`config.mk`:
```
export PLATFORM = ihp-sg13g2
export DESIGN_NAME = mult_share_sched_flat
export DESIGN_NICKNAME = d
export VERILOG_FILES = /design/src/rtl/mult_share_sched_if.sv /design/src/rtl/mult_share_sched.sv /design/src/flat_wrapper.sv
export SDC_FILE = /design/constraint.sdc
export NUM_CORES = 1
export LEC_CHECK = 0
export BUFFER_PORTS_ARGS = -buffer_cell sg13g2_buf_2
export CAP_MARGIN = 20
export CORE_ASPECT_RATIO = 0.75
export CORE_MARGIN = 22
export CORE_UTILIZATION = 49
export DETAILED_ROUTE_END_ITERATION = 8
export PLACE_DENSITY = 0.79
export SLEW_MARGIN = 15
export SYNTH_ARGS = -nofsm -noshare
export SYNTH_HDL_FRONTEND = slang
export SYNTH_SLANG_ARGS = --single-unit
```
`constraint.sdc`:
```
create_clock -name clk -period 1.5 [get_ports clk]
set_input_delay 0.15 -clock clk [delete_from_list [all_inputs] [get_ports clk]]
set_output_delay 0.15 -clock clk [all_outputs]
set_load 0.03 [all_outputs]
```
`src/rtl/mult_share_sched_if.sv`:
```
// rtl/mult_share_sched_if.sv - request, response and multiplier handshake bundle for mult_share_sched
interface mult_share_sched_if;
    logic        req0_valid;
    logic [7:0]  req0_a;
    logic [7:0]  req0_b;
    logic        req0_ready;
    logic        req1_valid;
    logic [7:0]  req1_a;
    logic [7:0]  req1_b;
    logic        req1_ready;
    logic        mult_start;
    logic [7:0]  mult_dataa;
    logic [7:0]  mult_datab;
    logic        mult_done;
    logic [15:0] mult_product;
    logic        resp0_valid;
    logic        resp0_ready;
    logic        resp1_valid;
    logic        resp1_ready;
    logic [15:0] resp_product;
    logic        resp_err;
    logic        busy;
    logic        owner;

    modport slave (
        input  req0_valid, req0_a, req0_b, req1_valid, req1_a, req1_b,
        input  mult_done, mult_product, resp0_ready, resp1_ready,
        output req0_ready, req1_ready, mult_start, mult_dataa, mult_datab,
        output resp0_valid, resp1_valid, resp_product, resp_err, busy, owner
    );

    modport master (
        output req0_valid, req0_a, req0_b, req1_valid, req1_a, req1_b,
        output mult_done, mult_product, resp0_ready, resp1_ready,
        input  req0_ready, req1_ready, mult_start, mult_dataa, mult_datab,
        input  resp0_valid, resp1_valid, resp_product, resp_err, busy, owner
    );
endinterface

```
`src/rtl/mult_share_sched.sv`:
```
// rtl/mult_share_sched.sv - round-robin scheduler sharing one sequential 8x8 multiplier between two ports
module mult_share_sched #(
    parameter int TIMEOUT_CYCLES = 16
) (
    input  logic              clk,
    input  logic              reset_a,
    mult_share_sched_if.slave bus
);
    typedef enum logic [1:0] {
        IDLE   = 2'd0,
        LAUNCH = 2'd1,
        WAIT   = 2'd2,
        RESP   = 2'd3
    } state_t;

    state_t      state;
    state_t      state_nx;
    logic        last_grant;
    logic        owner_q;
    logic        err_q;
    logic [7:0]  opa_q;
    logic [7:0]  opb_q;
    logic [7:0]  timer_q;
    logic [15:0] prod_q;
    logic        grant;
    logic        req_hs;
    logic        resp_hs;
    logic        timeout;

    // A lone valid port wins outright; contention goes to the port not served last.
    always_comb begin
        grant = ~last_grant;
        if (bus.req0_valid && !bus.req1_valid) begin
            grant = 1'b0;
        end else if (bus.req1_valid && !bus.req0_valid) begin
            grant = 1'b1;
        end
    end

    // Ready is gated by reset so every output reads 0 while reset_a is high.
    assign bus.req0_ready = !reset_a && (state == IDLE) && !grant && bus.req0_valid;
    assign bus.req1_ready = !reset_a && (state == IDLE) &&  grant && bus.req1_valid;
    assign req_hs         = bus.req0_ready || bus.req1_ready;
    assign resp_hs        = (state == RESP) && (owner_q ? bus.resp1_ready : bus.resp0_ready);
    assign timeout        = (timer_q == 8'(TIMEOUT_CYCLES - 1));

    always_ff @(posedge clk or posedge reset_a) begin
        if (reset_a) begin
            state <= IDLE;
        end else begin
            state <= state_nx;
        end
    end

    always_comb begin
        state_nx = state;
        case (state)
            IDLE:    if (req_hs) state_nx = LAUNCH;
            LAUNCH:  state_nx = WAIT;
            WAIT:    if (bus.mult_done || timeout) state_nx = RESP;
            RESP:    if (resp_hs) state_nx = IDLE;
            default: state_nx = IDLE;
        endcase
    end

    always_ff @(posedge clk or posedge reset_a) begin
        if (reset_a) begin
            last_grant <= 1'b1;
            owner_q    <= 1'b0;
            err_q      <= 1'b0;
            opa_q      <= 8'd0;
            opb_q      <= 8'd0;
            timer_q    <= 8'd0;
            prod_q     <= 16'd0;
        end else begin
            case (state)
                IDLE: begin
                    if (req_hs) begin
                        opa_q      <= grant ? bus.req1_a : bus.req0_a;
                        opb_q      <= grant ? bus.req1_b : bus.req0_b;
                        owner_q    <= grant;
                        last_grant <= grant;
                    end
                end
                LAUNCH: begin
                    timer_q <= 8'd0;
                end
                WAIT: begin
                    timer_q <= timer_q + 8'd1;
                    // A done coincident with the last allowed cycle still counts as a result.
                    if (bus.mult_done) begin
                        prod_q <= bus.mult_product;
                        err_q  <= 1'b0;
                    end else if (timeout) begin
                        prod_q <= 16'd0;
                        err_q  <= 1'b1;
                    end
                end
                default: begin
                end
            endcase
        end
    end

    assign bus.mult_start   = (state == LAUNCH);
    assign bus.mult_dataa   = opa_q;
    assign bus.mult_datab   = opb_q;
    assign bus.resp0_valid  = (state == RESP) && !owner_q;
    assign bus.resp1_valid  = (state == RESP) &&  owner_q;
    assign bus.resp_product = prod_q;
    assign bus.resp_err     = err_q;
    assign bus.busy         = (state != IDLE);
    assign bus.owner        = owner_q;
endmodule

```
`src/flat_wrapper.sv`:
```
// flat-port wrapper written by rule: the top's interface ports become plain ports
module mult_share_sched_flat 
#(
    parameter int TIMEOUT_CYCLES = 16
)
  (clk, reset_a, bus_req0_valid, bus_req0_a, bus_req0_b, bus_req1_valid, bus_req1_a, bus_req1_b, bus_mult_done, bus_mult_product, bus_resp0_ready, bus_resp1_ready, bus_req0_ready, bus_req1_ready, bus_mult_start, bus_mult_dataa, bus_mult_datab, bus_resp0_valid, bus_resp1_valid, bus_resp_product, bus_resp_err, bus_busy, bus_owner);
  mult_share_sched_if bus_i ();
  input  logic clk;
  input  logic reset_a;
  input wire logic [$bits(bus_i.req0_valid)-1:0] bus_req0_valid;
  input wire logic [$bits(bus_i.req0_a)-1:0] bus_req0_a;
  input wire logic [$bits(bus_i.req0_b)-1:0] bus_req0_b;
  input wire logic [$bits(bus_i.req1_valid)-1:0] bus_req1_valid;
  input wire logic [$bits(bus_i.req1_a)-1:0] bus_req1_a;
  input wire logic [$bits(bus_i.req1_b)-1:0] bus_req1_b;
  input wire logic [$bits(bus_i.mult_done)-1:0] bus_mult_done;
  input wire logic [$bits(bus_i.mult_product)-1:0] bus_mult_product;
  input wire logic [$bits(bus_i.resp0_ready)-1:0] bus_resp0_ready;
  input wire logic [$bits(bus_i.resp1_ready)-1:0] bus_resp1_ready;
  output wire logic [$bits(bus_i.req0_ready)-1:0] bus_req0_ready;
  output wire logic [$bits(bus_i.req1_ready)-1:0] bus_req1_ready;
  output wire logic [$bits(bus_i.mult_start)-1:0] bus_mult_start;
  output wire logic [$bits(bus_i.mult_dataa)-1:0] bus_mult_dataa;
  output wire logic [$bits(bus_i.mult_datab)-1:0] bus_mult_datab;
  output wire logic [$bits(bus_i.resp0_valid)-1:0] bus_resp0_valid;
  output wire logic [$bits(bus_i.resp1_valid)-1:0] bus_resp1_valid;
  output wire logic [$bits(bus_i.resp_product)-1:0] bus_resp_product;
  output wire logic [$bits(bus_i.resp_err)-1:0] bus_resp_err;
  output wire logic [$bits(bus_i.busy)-1:0] bus_busy;
  output wire logic [$bits(bus_i.owner)-1:0] bus_owner;
  assign bus_i.req0_valid = bus_req0_valid;
  assign bus_i.req0_a = bus_req0_a;
  assign bus_i.req0_b = bus_req0_b;
  assign bus_i.req1_valid = bus_req1_valid;
  assign bus_i.req1_a = bus_req1_a;
  assign bus_i.req1_b = bus_req1_b;
  assign bus_i.mult_done = bus_mult_done;
  assign bus_i.mult_product = bus_mult_product;
  assign bus_i.resp0_ready = bus_resp0_ready;
  assign bus_i.resp1_ready = bus_resp1_ready;
  assign bus_req0_ready = bus_i.req0_ready;
  assign bus_req1_ready = bus_i.req1_ready;
  assign bus_mult_start = bus_i.mult_start;
  assign bus_mult_dataa = bus_i.mult_dataa;
  assign bus_mult_datab = bus_i.mult_datab;
  assign bus_resp0_valid = bus_i.resp0_valid;
  assign bus_resp1_valid = bus_i.resp1_valid;
  assign bus_resp_product = bus_i.resp_product;
  assign bus_resp_err = bus_i.resp_err;
  assign bus_busy = bus_i.busy;
  assign bus_owner = bus_i.owner;
  mult_share_sched #(.TIMEOUT_CYCLES(TIMEOUT_CYCLES)) u_core (.clk(clk), .reset_a(reset_a), .bus(bus_i));
endmodule
```
==> results of run 1 <==
## per-stage QoR
stage          setup WS [ns]  utilization  cell area [um2]  total power (W)
5_1_grt               0.0665        0.621             4840          0.00469
2_1_floorplan          0.357            -             3920          0.00348
3_5_place_dp           0.290        0.602             4700          0.00401
3_3_place_gp           0.304        0.602             4700          0.00397
4_1_cts                0.182        0.621             4840          0.00449
6_report               0.189        0.621             4840          0.00447
## cells by family (layout without fill, tap and decap cells)
group                  after synthesis  count (layout)  synth area share
AND/OR/NAND/NOR                     77              77             0.168
buffers and inverters               40             155            0.0985
AO/OA/AOI/OAI                       64              64             0.158
flip-flops                          45              45             0.562
multiplexers                         3               3            0.0139
## worst register-to-register path, delay by kind of cell, from the launching register on
family / cells / stage delay, ns
AO/OA/AOI/OAI: 1 / 0.06
buffers and inverters: 1 / 0.21
AND/OR/NAND/NOR: 3 / 0.64
flip-flops: 1 / 0.23
## metal layers
layer   part of all wire  track usage  routed length [um]  vias up
Metal5           0.00069            0                   6        -
Metal4             0.020      0.00162                 178        3
Metal3              0.44        0.106                3870       35
Metal2              0.53        0.175                4670      915
Metal1                 -            -                   -     1036
## flip-flops by register name, summed over array words and instances, names as in the netlist
name                     count
u_core.bus.mult_datab        8
u_core.bus.resp_product     16
u_core.state                 2
u_core.bus.owner             1
u_core.bus.mult_dataa        8
u_core.last_grant            1
u_core.timer_q               8
u_core.bus.resp_err          1
## Yosys cell counts
| cell | instances | area share |
|---|---|---|
| a21o_1 | 1 | 0.0032 |
| a21oi_1 | 7 | 0.016 |
| a221oi_1 | 1 | 0.0037 |
| a22oi_1 | 16 | 0.044 |
| and2_1 | 3 | 0.0069 |
| and3_1 | 2 | 0.0065 |
| and4_1 | 1 | 0.0037 |
| and4_2 | 1 | 0.0042 |
| buf_1 | 1 | 0.0019 |
| buf_16 | 2 | 0.023 |
| buf_2 | 4 | 0.0093 |
| buf_4 | 4 | 0.015 |
| buf_8 | 2 | 0.012 |
| dfrbpq_1 | 45 | 0.56 |
| inv_1 | 27 | 0.037 |
| mux2_1 | 3 | 0.014 |
| nand2_1 | 38 | 0.070 |
| nand2b_1 | 7 | 0.016 |
| nand3_1 | 8 | 0.019 |
| nand3b_1 | 1 | 0.0032 |
| nand4_1 | 2 | 0.0056 |
| nor2_1 | 5 | 0.0093 |
| nor2_2 | 1 | 0.0028 |
| nor2b_1 | 1 | 0.0023 |
| nor3_1 | 3 | 0.0069 |
| nor3_2 | 1 | 0.0042 |
| nor4_1 | 1 | 0.0028 |
| o21ai_1 | 39 | 0.090 |
| or2_1 | 2 | 0.0046 |
## area by class of cell
cell class,count,area share
clock buffer,9,0.0270
clock inverter,3,0.00337
inverter,27,0.0303
multi-input combinational,144,0.275
sequential,45,0.455
timing repair buffer,116,0.209
## power groups by stage
stage | combinational (W) | sequential [W] | clock [W]
6_report | 0.00147 | 0.00252 | 0.000489
5_1_grt | 0.00160 | 0.00255 | 0.000536
3_5_place_dp | 0.00148 | 0.00253 | 0
4_1_cts | 0.00148 | 0.00252 | 0.000498
3_3_place_gp | 0.00145 | 0.00252 | 0
2_1_floorplan | 0.000627 | 0.00285 | 0
## worst max path at each step
stage	start	endpoint	slack [ns]	cells after the start
CTS	u_core.state[0]	bus_req0_ready	0.18	4
global placement	u_core.timer_q[4]	u_core.bus.resp_product[13]	0.30	5
finish	u_core.state[0]	bus_req0_ready	0.19	4
floorplan	reset_a	u_core.bus.mult_dataa[0]	0.36	1
detailed placement	u_core.timer_q[1]	u_core.bus.resp_product[9]	0.29	5
global route	u_core.state[0]	bus_req0_ready	0.07	4
==> impl_results.md, run 1 <==
- Outcome: finished, final reports clean
- RePlAce Congestion: roughly 0.56
- Clock-pin slew on the worst setup and hold paths: approximately 0.050 ns
- Critical path buffers and inverters: 2
- Slowest cell delay on critical path: approximately 0.33 ns
- Gr usage total: 0.0679
- Tapcell Cnt: 0
- Hold Crit Class: in -> reg
- Antenna violations before repair: 0
- Largest fanout on the critical path: 8
- Overflow after GRT: 0
- Number of port buffers: between 90 and 100
- Cell area power density: about 900 nW/um2
- Sw Share: 0.314
- WP data required: roughly 1.4 ns
- RSZ-0062 raised after global routing: no
- FF-to-FF Start: u_core.timer_q[4]
- Seq cells post-synth: 45
- Vias in the first global route: between 2k and 2.5k
- Post-Place Cells: 332
- Fin Hold WS: 0.0813 ns
- Vias: approximately 2k
- Core area: around 7800 um2
- Fraction of layout cells with a size suffix above 1: 0.311
- Fmax: roughly 760 MHz
- Register area: 2200 um2
- Number of buffers inserted during clock tree synthesis: 9
- Worst EP arrival: 1.16 ns
- WL final: just under 9 mm
- Remaining antenna violation count: 0
- Most frequent cells in the layout: 95 x buf_2, 45 x dfrbpq_1, 39 x o21ai_1
- Routed WL per cell: roughly 25 um
- Die width: between 100 and 150 um
- Hold Vio Cnt, Final: 0
- Largest net degree at the start of global routing: 9
- Max Slew Vio Count: 0
- Crit path launch type: flop
- Antenna diodes: 0
- # setup viols final: 0
- DR iter-0 viols: slightly below 70
- Slowest cell on crit path: nand3_1
- # clock sinks: 45
- Share of power burned in registers: 0.562
- Area growth syn-to-layout: 23.5%
- Avg Inst Size Synth: between 15 and 20 um2
- CTS Buffer Depth: 2
- Pleak: approximately 210 nW
- Gate power share: 0.328
- Drt drc: 0
- Post-Syn Area: about 3900 um2
- Starting Density: 0.503
- Hold endpoint: u_core.bus.resp_product[7]
- Postcts setup bufs: 0
- Hold-fix buffers at CTS: 0
- Internal reg-to-reg setup slack: between 0.2 and 0.3 ns
- Worst-Skew Late Latency: roughly 0.23 ns
- Hold Path Origin: bus_mult_product[7]
- CP Capture Type: primary output
- Clock power frac: 0.109
- Worst slew pin tran: roughly 0.33 ns
- Slew margin rel.: 0.868
- TritonRoute pass-1 iters: 4
- Sw power: 0.00141 W
- Setup TNS: 0 ns
- H-tree levels: 3
- Max-fanout violation count: 0
- Post-synthesis sequential area ratio: 0.562
- Cell family with most CP delay: simple AND/OR/NAND/NOR gates
- Crit path time final: 1.31 ns
- DR vias/cell: approximately 5.8
- Root buf cell: buf_4
- Max Clock Skew: between 0.007 and 0.008 ns
- Mapped Cells: between 200 and 250
- Reg2reg end: u_core.bus.resp_product[9]
- First-pass GRT wire length: between 10 and 15 mm
- I/O Pins: 95
- Number of core rows: 20
- Non-Filler Instances: roughly 340
- Post-CTS sizing: 0
- Hold path cells: 3
- Chip height: roughly 120 um
- Max_cap viols: 0
- CTS tree: done
- Worst path cell trace: nor3_2 -> nand3_1 -> inv_1 -> buf_2
- Most common cell after layout, fill and taps aside: buf_2
- Period utilisation layout: 0.874
- Internal power: ~0.003 W
- Syn nets: 284
- Maximum VDD drop: 0.0142 V
- Synth Warn #: 1
- Layout filler cell count: about 400
- Post-DP HPWL: just over 7 mm
- Critical path class: reg -> out
- Multi-input logic area: ~1300 um2
- Cell variety after synth: 29
- Die ar.: 17,900 um2
- Worst R2R Path Depth: 5
- Nets: just under 400
No activity file was read; power rests on OpenSTA's default activity.
==> run 2: changes to the inputs <==
--- a/config.mk
+++ b/config.mk
@@ -12,6 +12,7 @@
 export CORE_UTILIZATION = 49
 export DETAILED_ROUTE_END_ITERATION = 8
 export PLACE_DENSITY = 0.79
+export REMOVE_ABC_BUFFERS = 1
 export SLEW_MARGIN = 15
 export SYNTH_ARGS = -nofsm -noshare
 export SYNTH_HDL_FRONTEND = slang
==> impl_results.md, run 2 (synthesized netlist as in run 1, its figures left out) <==
- Number of port buffers: 94 (unchanged)
- Worst R2R Path Depth: 6 (+1)
- Core area: 7800 um2 (unchanged)
- Most frequent cells in the layout: 97 x buf_2, 45 x dfrbpq_1, 39 x o21ai_1
- Internal power: 0.00307 W (about the same)
- Die width: 147 um (unchanged)
- Vias in the first global route: 1,890 (-8.4%)
- I/O Pins: 95 (unchanged)
- Post-Place Cells: 331 (-0.30%)
- Crit path depth: 5 (+1)
- Fraction of layout cells with a size suffix above 1: 0.318 (+0.00674)
- Antenna diodes: 0 (unchanged)
- Share of power burned in registers: 0.565 (+0.003)
- Worst-Skew Late Latency: 0.23 ns (about the same)
- Nets: 397 (-0.25%)
- RSZ-0062 raised after global routing: no
- Metal4 wire len: 60 um (-66%)
- Number of core rows: 20 (unchanged)
- Vias: 1,895 (-4.7%)
- Die ar.: 17,900 um2 (unchanged)
- Hold-fix buffers at CTS: 0 (unchanged)
- TritonRoute pass-1 iters: 4 (unchanged)
- Number of buffers inserted during clock tree synthesis: 9 (unchanged)
- Clock-pin slew on the worst setup and hold paths: 0.04 ns (about the same)
- FF-to-FF Start: u_core.state[1]
- Max Slew Vio Count: 0 (unchanged)
- # setup viols final: 0 (unchanged)
- Sw power: 0.00138 W (-2.0%)
- Fmax: 749 MHz (-1.8%)
- Max Clock Skew: 0.00553 ns (-0.00246 ns)
- Starting Density: 0.503 (unchanged)
- Worst EP arrival: 1.19 ns (+0.03 ns)
- CP Capture Type: primary output
- CP endpoint: bus_req0_ready
- Max_cap viols: 0 (unchanged)
- WP data required: 1.35 ns (about the same)
- WL final: 8.62 mm (-1.2%)
- Chip height: 121 um (unchanged)
- Pre-CTS WS: 0.293 ns (+0.00263 ns)
- Period utilisation layout: 0.891 (+0.0163)
- Slowest cell on crit path: dfrbpq_1
- Root buf cell: buf_4
- # clock sinks: 45 (unchanged)
- DR iter-0 viols: 74 (+8.8%)
- Setup TNS: 0 ns (unchanged)
- Slew margin rel.: 0.846 (-0.0223)
- Non-Filler Instances: 343 (-0.29%)
- Worst path cell trace: nor3_2 -> nand3_1 -> buf_2 -> inv_1 -> buf_2
- Largest net degree at the start of global routing: 9 (unchanged)
- Critical path class: reg -> out
- Routed WL per cell: 25.1 um (-0.88%)
- Gate power share: 0.328 (about the same)
- Overflow after GRT: 0 (unchanged)
- Tapcell Cnt: 0 (unchanged)
- Crit path launch type: flop
- Remaining antenna violation count: 0 (unchanged)
- Cell family with most CP delay: simple AND/OR/NAND/NOR gates
- Outcome: finished, final reports clean
- WL Metal2: 4.56 mm (-2.3%)
- CTS Buffer Depth: 2 (unchanged)
- Crit path time final: 1.34 ns (+0.0245 ns)
- Post-DP HPWL: 7.15 mm (+1.4%)
- Most common cell after layout, fill and taps aside: buf_2
- Largest fanout on the critical path: 7 (-1)
- First-pass GRT wire length: 13.1 mm (-2.2%)
- Setup ws final: 0.164 ns (-0.0245 ns)
- Worst slew pin tran: 0.386 ns (+0.0559 ns)
- Hold Path Origin: bus_mult_product[2]
- CTS tree: done
- Postcts setup bufs: 0 (unchanged)
- Hold Crit Class: in -> reg
- Max-fanout violation count: 0 (unchanged)
- Antenna violations before repair: 0 (unchanged)
- Maximum VDD drop: 0.00798 V (-44%)
- Sw Share: 0.310 (-0.00440)
- Routed length on Metal3: 4.00 mm (+3.3%)
- Cell area power density: 918 nW/um2 (-0.57%)
- Total Power: 0.00444 W (-0.64%)
- DR vias/cell: 5.52 (-4.4%)
- Drt drc: 0 (unchanged)
- Post-CTS sizing: 0 (unchanged)
- Top cell by count, worst path: buf_2
- CP startpoint: u_core.state[0]
- Slowest cell delay on critical path: 0.24 ns (-0.09 ns)
- Clock power frac: 0.107 (-0.002)
- RePlAce Congestion: 0.552 (-1.9%)
- Area growth syn-to-layout: 23.4% (about the same)
- Gr usage total: 0.0676 (-0.000285)
- H-tree levels: 3 (unchanged)
- Hold Vio Cnt, Final: 0 (unchanged)
- Max reg flops: 16 (unchanged)
- Pleak: 213 nW (+0.18%)
- Internal reg-to-reg setup slack: 0.28 ns (+0.03 ns)
- Critical path buffers and inverters: 3 (+1)
- Reg2reg end: u_core.bus.resp_product[7]
run 2: changes by cell type in the layout (fill, tap and decap cells not counted), sizes merged:
cell,delta
buf,-1
run 2: worst min path at each step:
stage,end,cells past startpoint
after floorplan,u_core.bus.resp_product[0],2
after global placement,u_core.bus.resp_product[6],2
after detailed placement,u_core.bus.resp_product[4],2
after CTS,u_core.bus.resp_product[2],3
after global routing,u_core.bus.resp_product[6],3
final,u_core.bus.resp_product[2],3
run 2: worst min-delay path: stages:
cell     delay [ns]
buf_2          0.06
nand2_1        0.03
o21ai_1        0.04
run 2: layout make-up:
cell class                      instances  area, um2
Fill cell                             415       2960
Timing Repair Buffer                  115       1010
Sequential cell                        45       2200
Inverter                               27        147
Clock buffer                            9        131
Clock inverter                          3       16.3
Multi-Input combinational cell        144       1330
run 2: power by group through the flow:
stage / combinational [W] / sequential (W) / clock (W)
final: 0.00146 / 0.00251 / 0.000475
after global routing: 0.00159 / 0.00255 / 0.000545
after CTS: 0.00147 / 0.00251 / 0.000494
after detailed placement: 0.00148 / 0.00253 / 0
after global placement: 0.00144 / 0.00252 / 0
after floorplan: 0.000518 / 0.00287 / 0
run 2: per-stage QoR:
step / hold slack [ns] / cell area (um2) / utilization
after floorplan: 0.246 / 3680 / -
after global placement: 0.281 / 4690 / 0.602
after detailed placement: 0.285 / 4690 / 0.602
after CTS: 0.0674 / 4840 / 0.620
after global routing: 0.0566 / 4840 / 0.620
final: 0.0810 / 4840 / 0.620
run 2: layer usage:
layer,part of all wire,up-vias,track usage
Metal1,-,1031,-
Metal2,0.53,842,0.167
Metal3,0.46,22,0.112
Metal4,0.0070,0,0
Metal5,0,-,0
==> run 3: changes to the inputs <==
--- a/config.mk
+++ b/config.mk
@@ -9,9 +9,9 @@
 export CAP_MARGIN = 20
 export CORE_ASPECT_RATIO = 0.75
 export CORE_MARGIN = 22
-export CORE_UTILIZATION = 49
+export CORE_UTILIZATION = 45
 export DETAILED_ROUTE_END_ITERATION = 8
-export PLACE_DENSITY = 0.79
+export PLACE_DENSITY = 0.73
 export REMOVE_ABC_BUFFERS = 1
 export SLEW_MARGIN = 15
 export SYNTH_ARGS = -nofsm -noshare
==> impl_results.md, run 3 (synthesized netlist as in run 1, its figures left out) <==
- First-pass GRT wire length: 13.3 mm (+1.8%)
- Critical path class: reg -> reg
- Setup ws final: 0.215 ns (+0.0512 ns)
- Fin Hold WS: 0.0840 ns (+0.00301 ns)
- Postcts setup bufs: 0 (unchanged)
- Fraction of layout cells with a size suffix above 1: 0.310 (-0.00764)
- Remaining antenna violation count: 0 (unchanged)
- Slowest cell on crit path: nand3_1
- Setup TNS: 0 ns (unchanged)
- Number of port buffers: 94 (unchanged)
- Nets: 399 (+0.50%)
- Die width: 152 um (+3.1%)
- Post-DP HPWL: 7.25 mm (+1.4%)
- Worst path cell trace: buf_2 -> nor2b_1 -> nand3_1 -> buf_1 -> nand2_1 -> o21ai_1
- Crit path launch type: flop
- Hold Vio Cnt, Final: 0 (unchanged)
- Worst-Skew Late Latency: 0.22 ns (about the same)
- CTS tree: done
- H-tree levels: 3 (unchanged)
- Worst slew pin tran: 0.373 ns (-0.0137 ns)
- Period utilisation layout: 0.856 (-0.0341)
- Hold-fix buffers at CTS: 0 (unchanged)
- RSZ-0062 raised after global routing: no
- Root buf cell: buf_4
- TritonRoute pass-1 iters: 4 (unchanged)
- Outcome: finished, final reports clean
- Largest fanout on the critical path: 8 (+1)
- DR iter-0 viols: 52 (-30%)
- Tapcell Cnt: 0 (unchanged)
- Post-CTS sizing: 0 (unchanged)
- WP data required: 1.60 ns (+0.25 ns)
- Overflow after GRT: 0 (unchanged)
- Vias in the first global route: 1,978 (+4.7%)
- I/O Pins: 95 (unchanged)
- Pleak: 254 nW (+19%)
- Max-fanout violation count: 0 (unchanged)
- Drt drc: 0 (unchanged)
- Number of buffers inserted during clock tree synthesis: 9 (unchanged)
- RePlAce Congestion: 0.569 (+3.0%)
- Maximum VDD drop: 0.0105 V (+31%)
- CP Capture Type: flop
- Clock-pin slew on the worst setup and hold paths: 0.04 ns (about the same)
- Most frequent cells in the layout: 95 x buf_2, 45 x dfrbpq_1, 39 x o21ai_1
- Vias: 1,918 (+1.2%)
- Pre-CTS WS: 0.222 ns (-0.0712 ns)
- Most common cell after layout, fill and taps aside: buf_2
- Number of core rows: 21 (+5.0%)
- Starting Density: 0.460 (-0.0432)
- Largest net degree at the start of global routing: 9 (unchanged)
- Max Clock Skew: 0.00486 ns (-0.000675 ns)
- Slew margin rel.: 0.851 (+0.00547)
- Max reg flops: 16 (unchanged)
- Core area: 8530 um2 (+9.4%)
- Gr usage total: 0.0640 (-0.00364)
- # setup viols final: 0 (unchanged)
- # clock sinks: 45 (unchanged)
- Antenna violations before repair: 0 (unchanged)
- Cell area power density: 917 nW/um2 (-0.13%)
- Chip height: 125 um (+2.8%)
- Crit path time final: 1.28 ns (-0.0512 ns)
- Area growth syn-to-layout: 23.7%
- DR vias/cell: 5.56 (+0.63%)
- Max_cap viols: 0 (unchanged)
- CTS Buffer Depth: 2 (unchanged)
- Hold Crit Class: in -> reg
- Routed WL per cell: 25.5 um (+1.3%)
- Fmax: 778 MHz (+4.0%)
- Max Slew Vio Count: 0 (unchanged)
- Worst EP arrival: 1.39 ns (+0.20 ns)
- Slowest cell delay on critical path: 0.32 ns (+0.08 ns)
- WL final: 8.78 mm (+1.9%)
- Antenna diodes: 0 (unchanged)
- Die ar.: 19,000 um2 (+5.9%)
==> run 3: layout make-up <==
class / count / area (um2)
clock buffer: 9 / 131
clock inverter: 3 / 16.3
fill: 487 / 3680
inverter: 27 / 147
multi-input combinational: 144 / 1330
sequential: 45 / 2200
timing repair buffer: 117 / 1020
==> run 3: path summary, 6_finish.rpt <==
kind                                             from                    endpoint  slack [ns]  cells after the start
max in group asynchronous                     reset_a  u_core.bus.resp_product[8]        0.87                      4
max                                   u_core.state[0]  u_core.bus.resp_product[9]        0.22                      6
min                               bus_mult_product[4]  u_core.bus.resp_product[4]        0.08                      3
min in group asynchronous                     reset_a    u_core.bus.mult_dataa[7]        0.34                      3
max reg2reg                           u_core.state[0]  u_core.bus.resp_product[9]        0.22                      6
min reg2reg                u_core.bus.resp_product[2]  u_core.bus.resp_product[2]        0.29                      2
==> run 3: metrics by stage <==
stage / cells / area [um2] / power [W] / utilization
CTS: 345 / 4850 / 0.00450 / 0.568
floorplan: 216 / 3680 / 0.00339 / -
global route: 345 / 4850 / 0.00469 / 0.568
global placement: 333 / 4700 / 0.00399 / 0.551
finish: 345 / 4850 / 0.00445 / 0.568
detailed placement: 333 / 4700 / 0.00401 / 0.551
==> run 3: where the power goes <==
group,internal [W],switching [W]
registers,0.00230,0.000220
logic,0.000545,0.000910
clock network,0.000226,0.000246
==> run 3: worst max-delay path: cells and delay by family (launching register included) <==
| family | cells | cell delay (ns) |
|---|---|---|
| simple gates | 3 | 0.54 |
| buf+inv | 2 | 0.32 |
| flops | 1 | 0.24 |
| compound gates | 1 | 0.06 |
==> run 3: routing by layer <==
metal   up-vias  part of all wire  track usage  wire length (um)
Metal5        -                 0            0                 0
Metal4        0             0.023            0               198
Metal3       24              0.45        0.106              3910
Metal2      852              0.53        0.157              4680
Metal1     1042                 -            -                 -
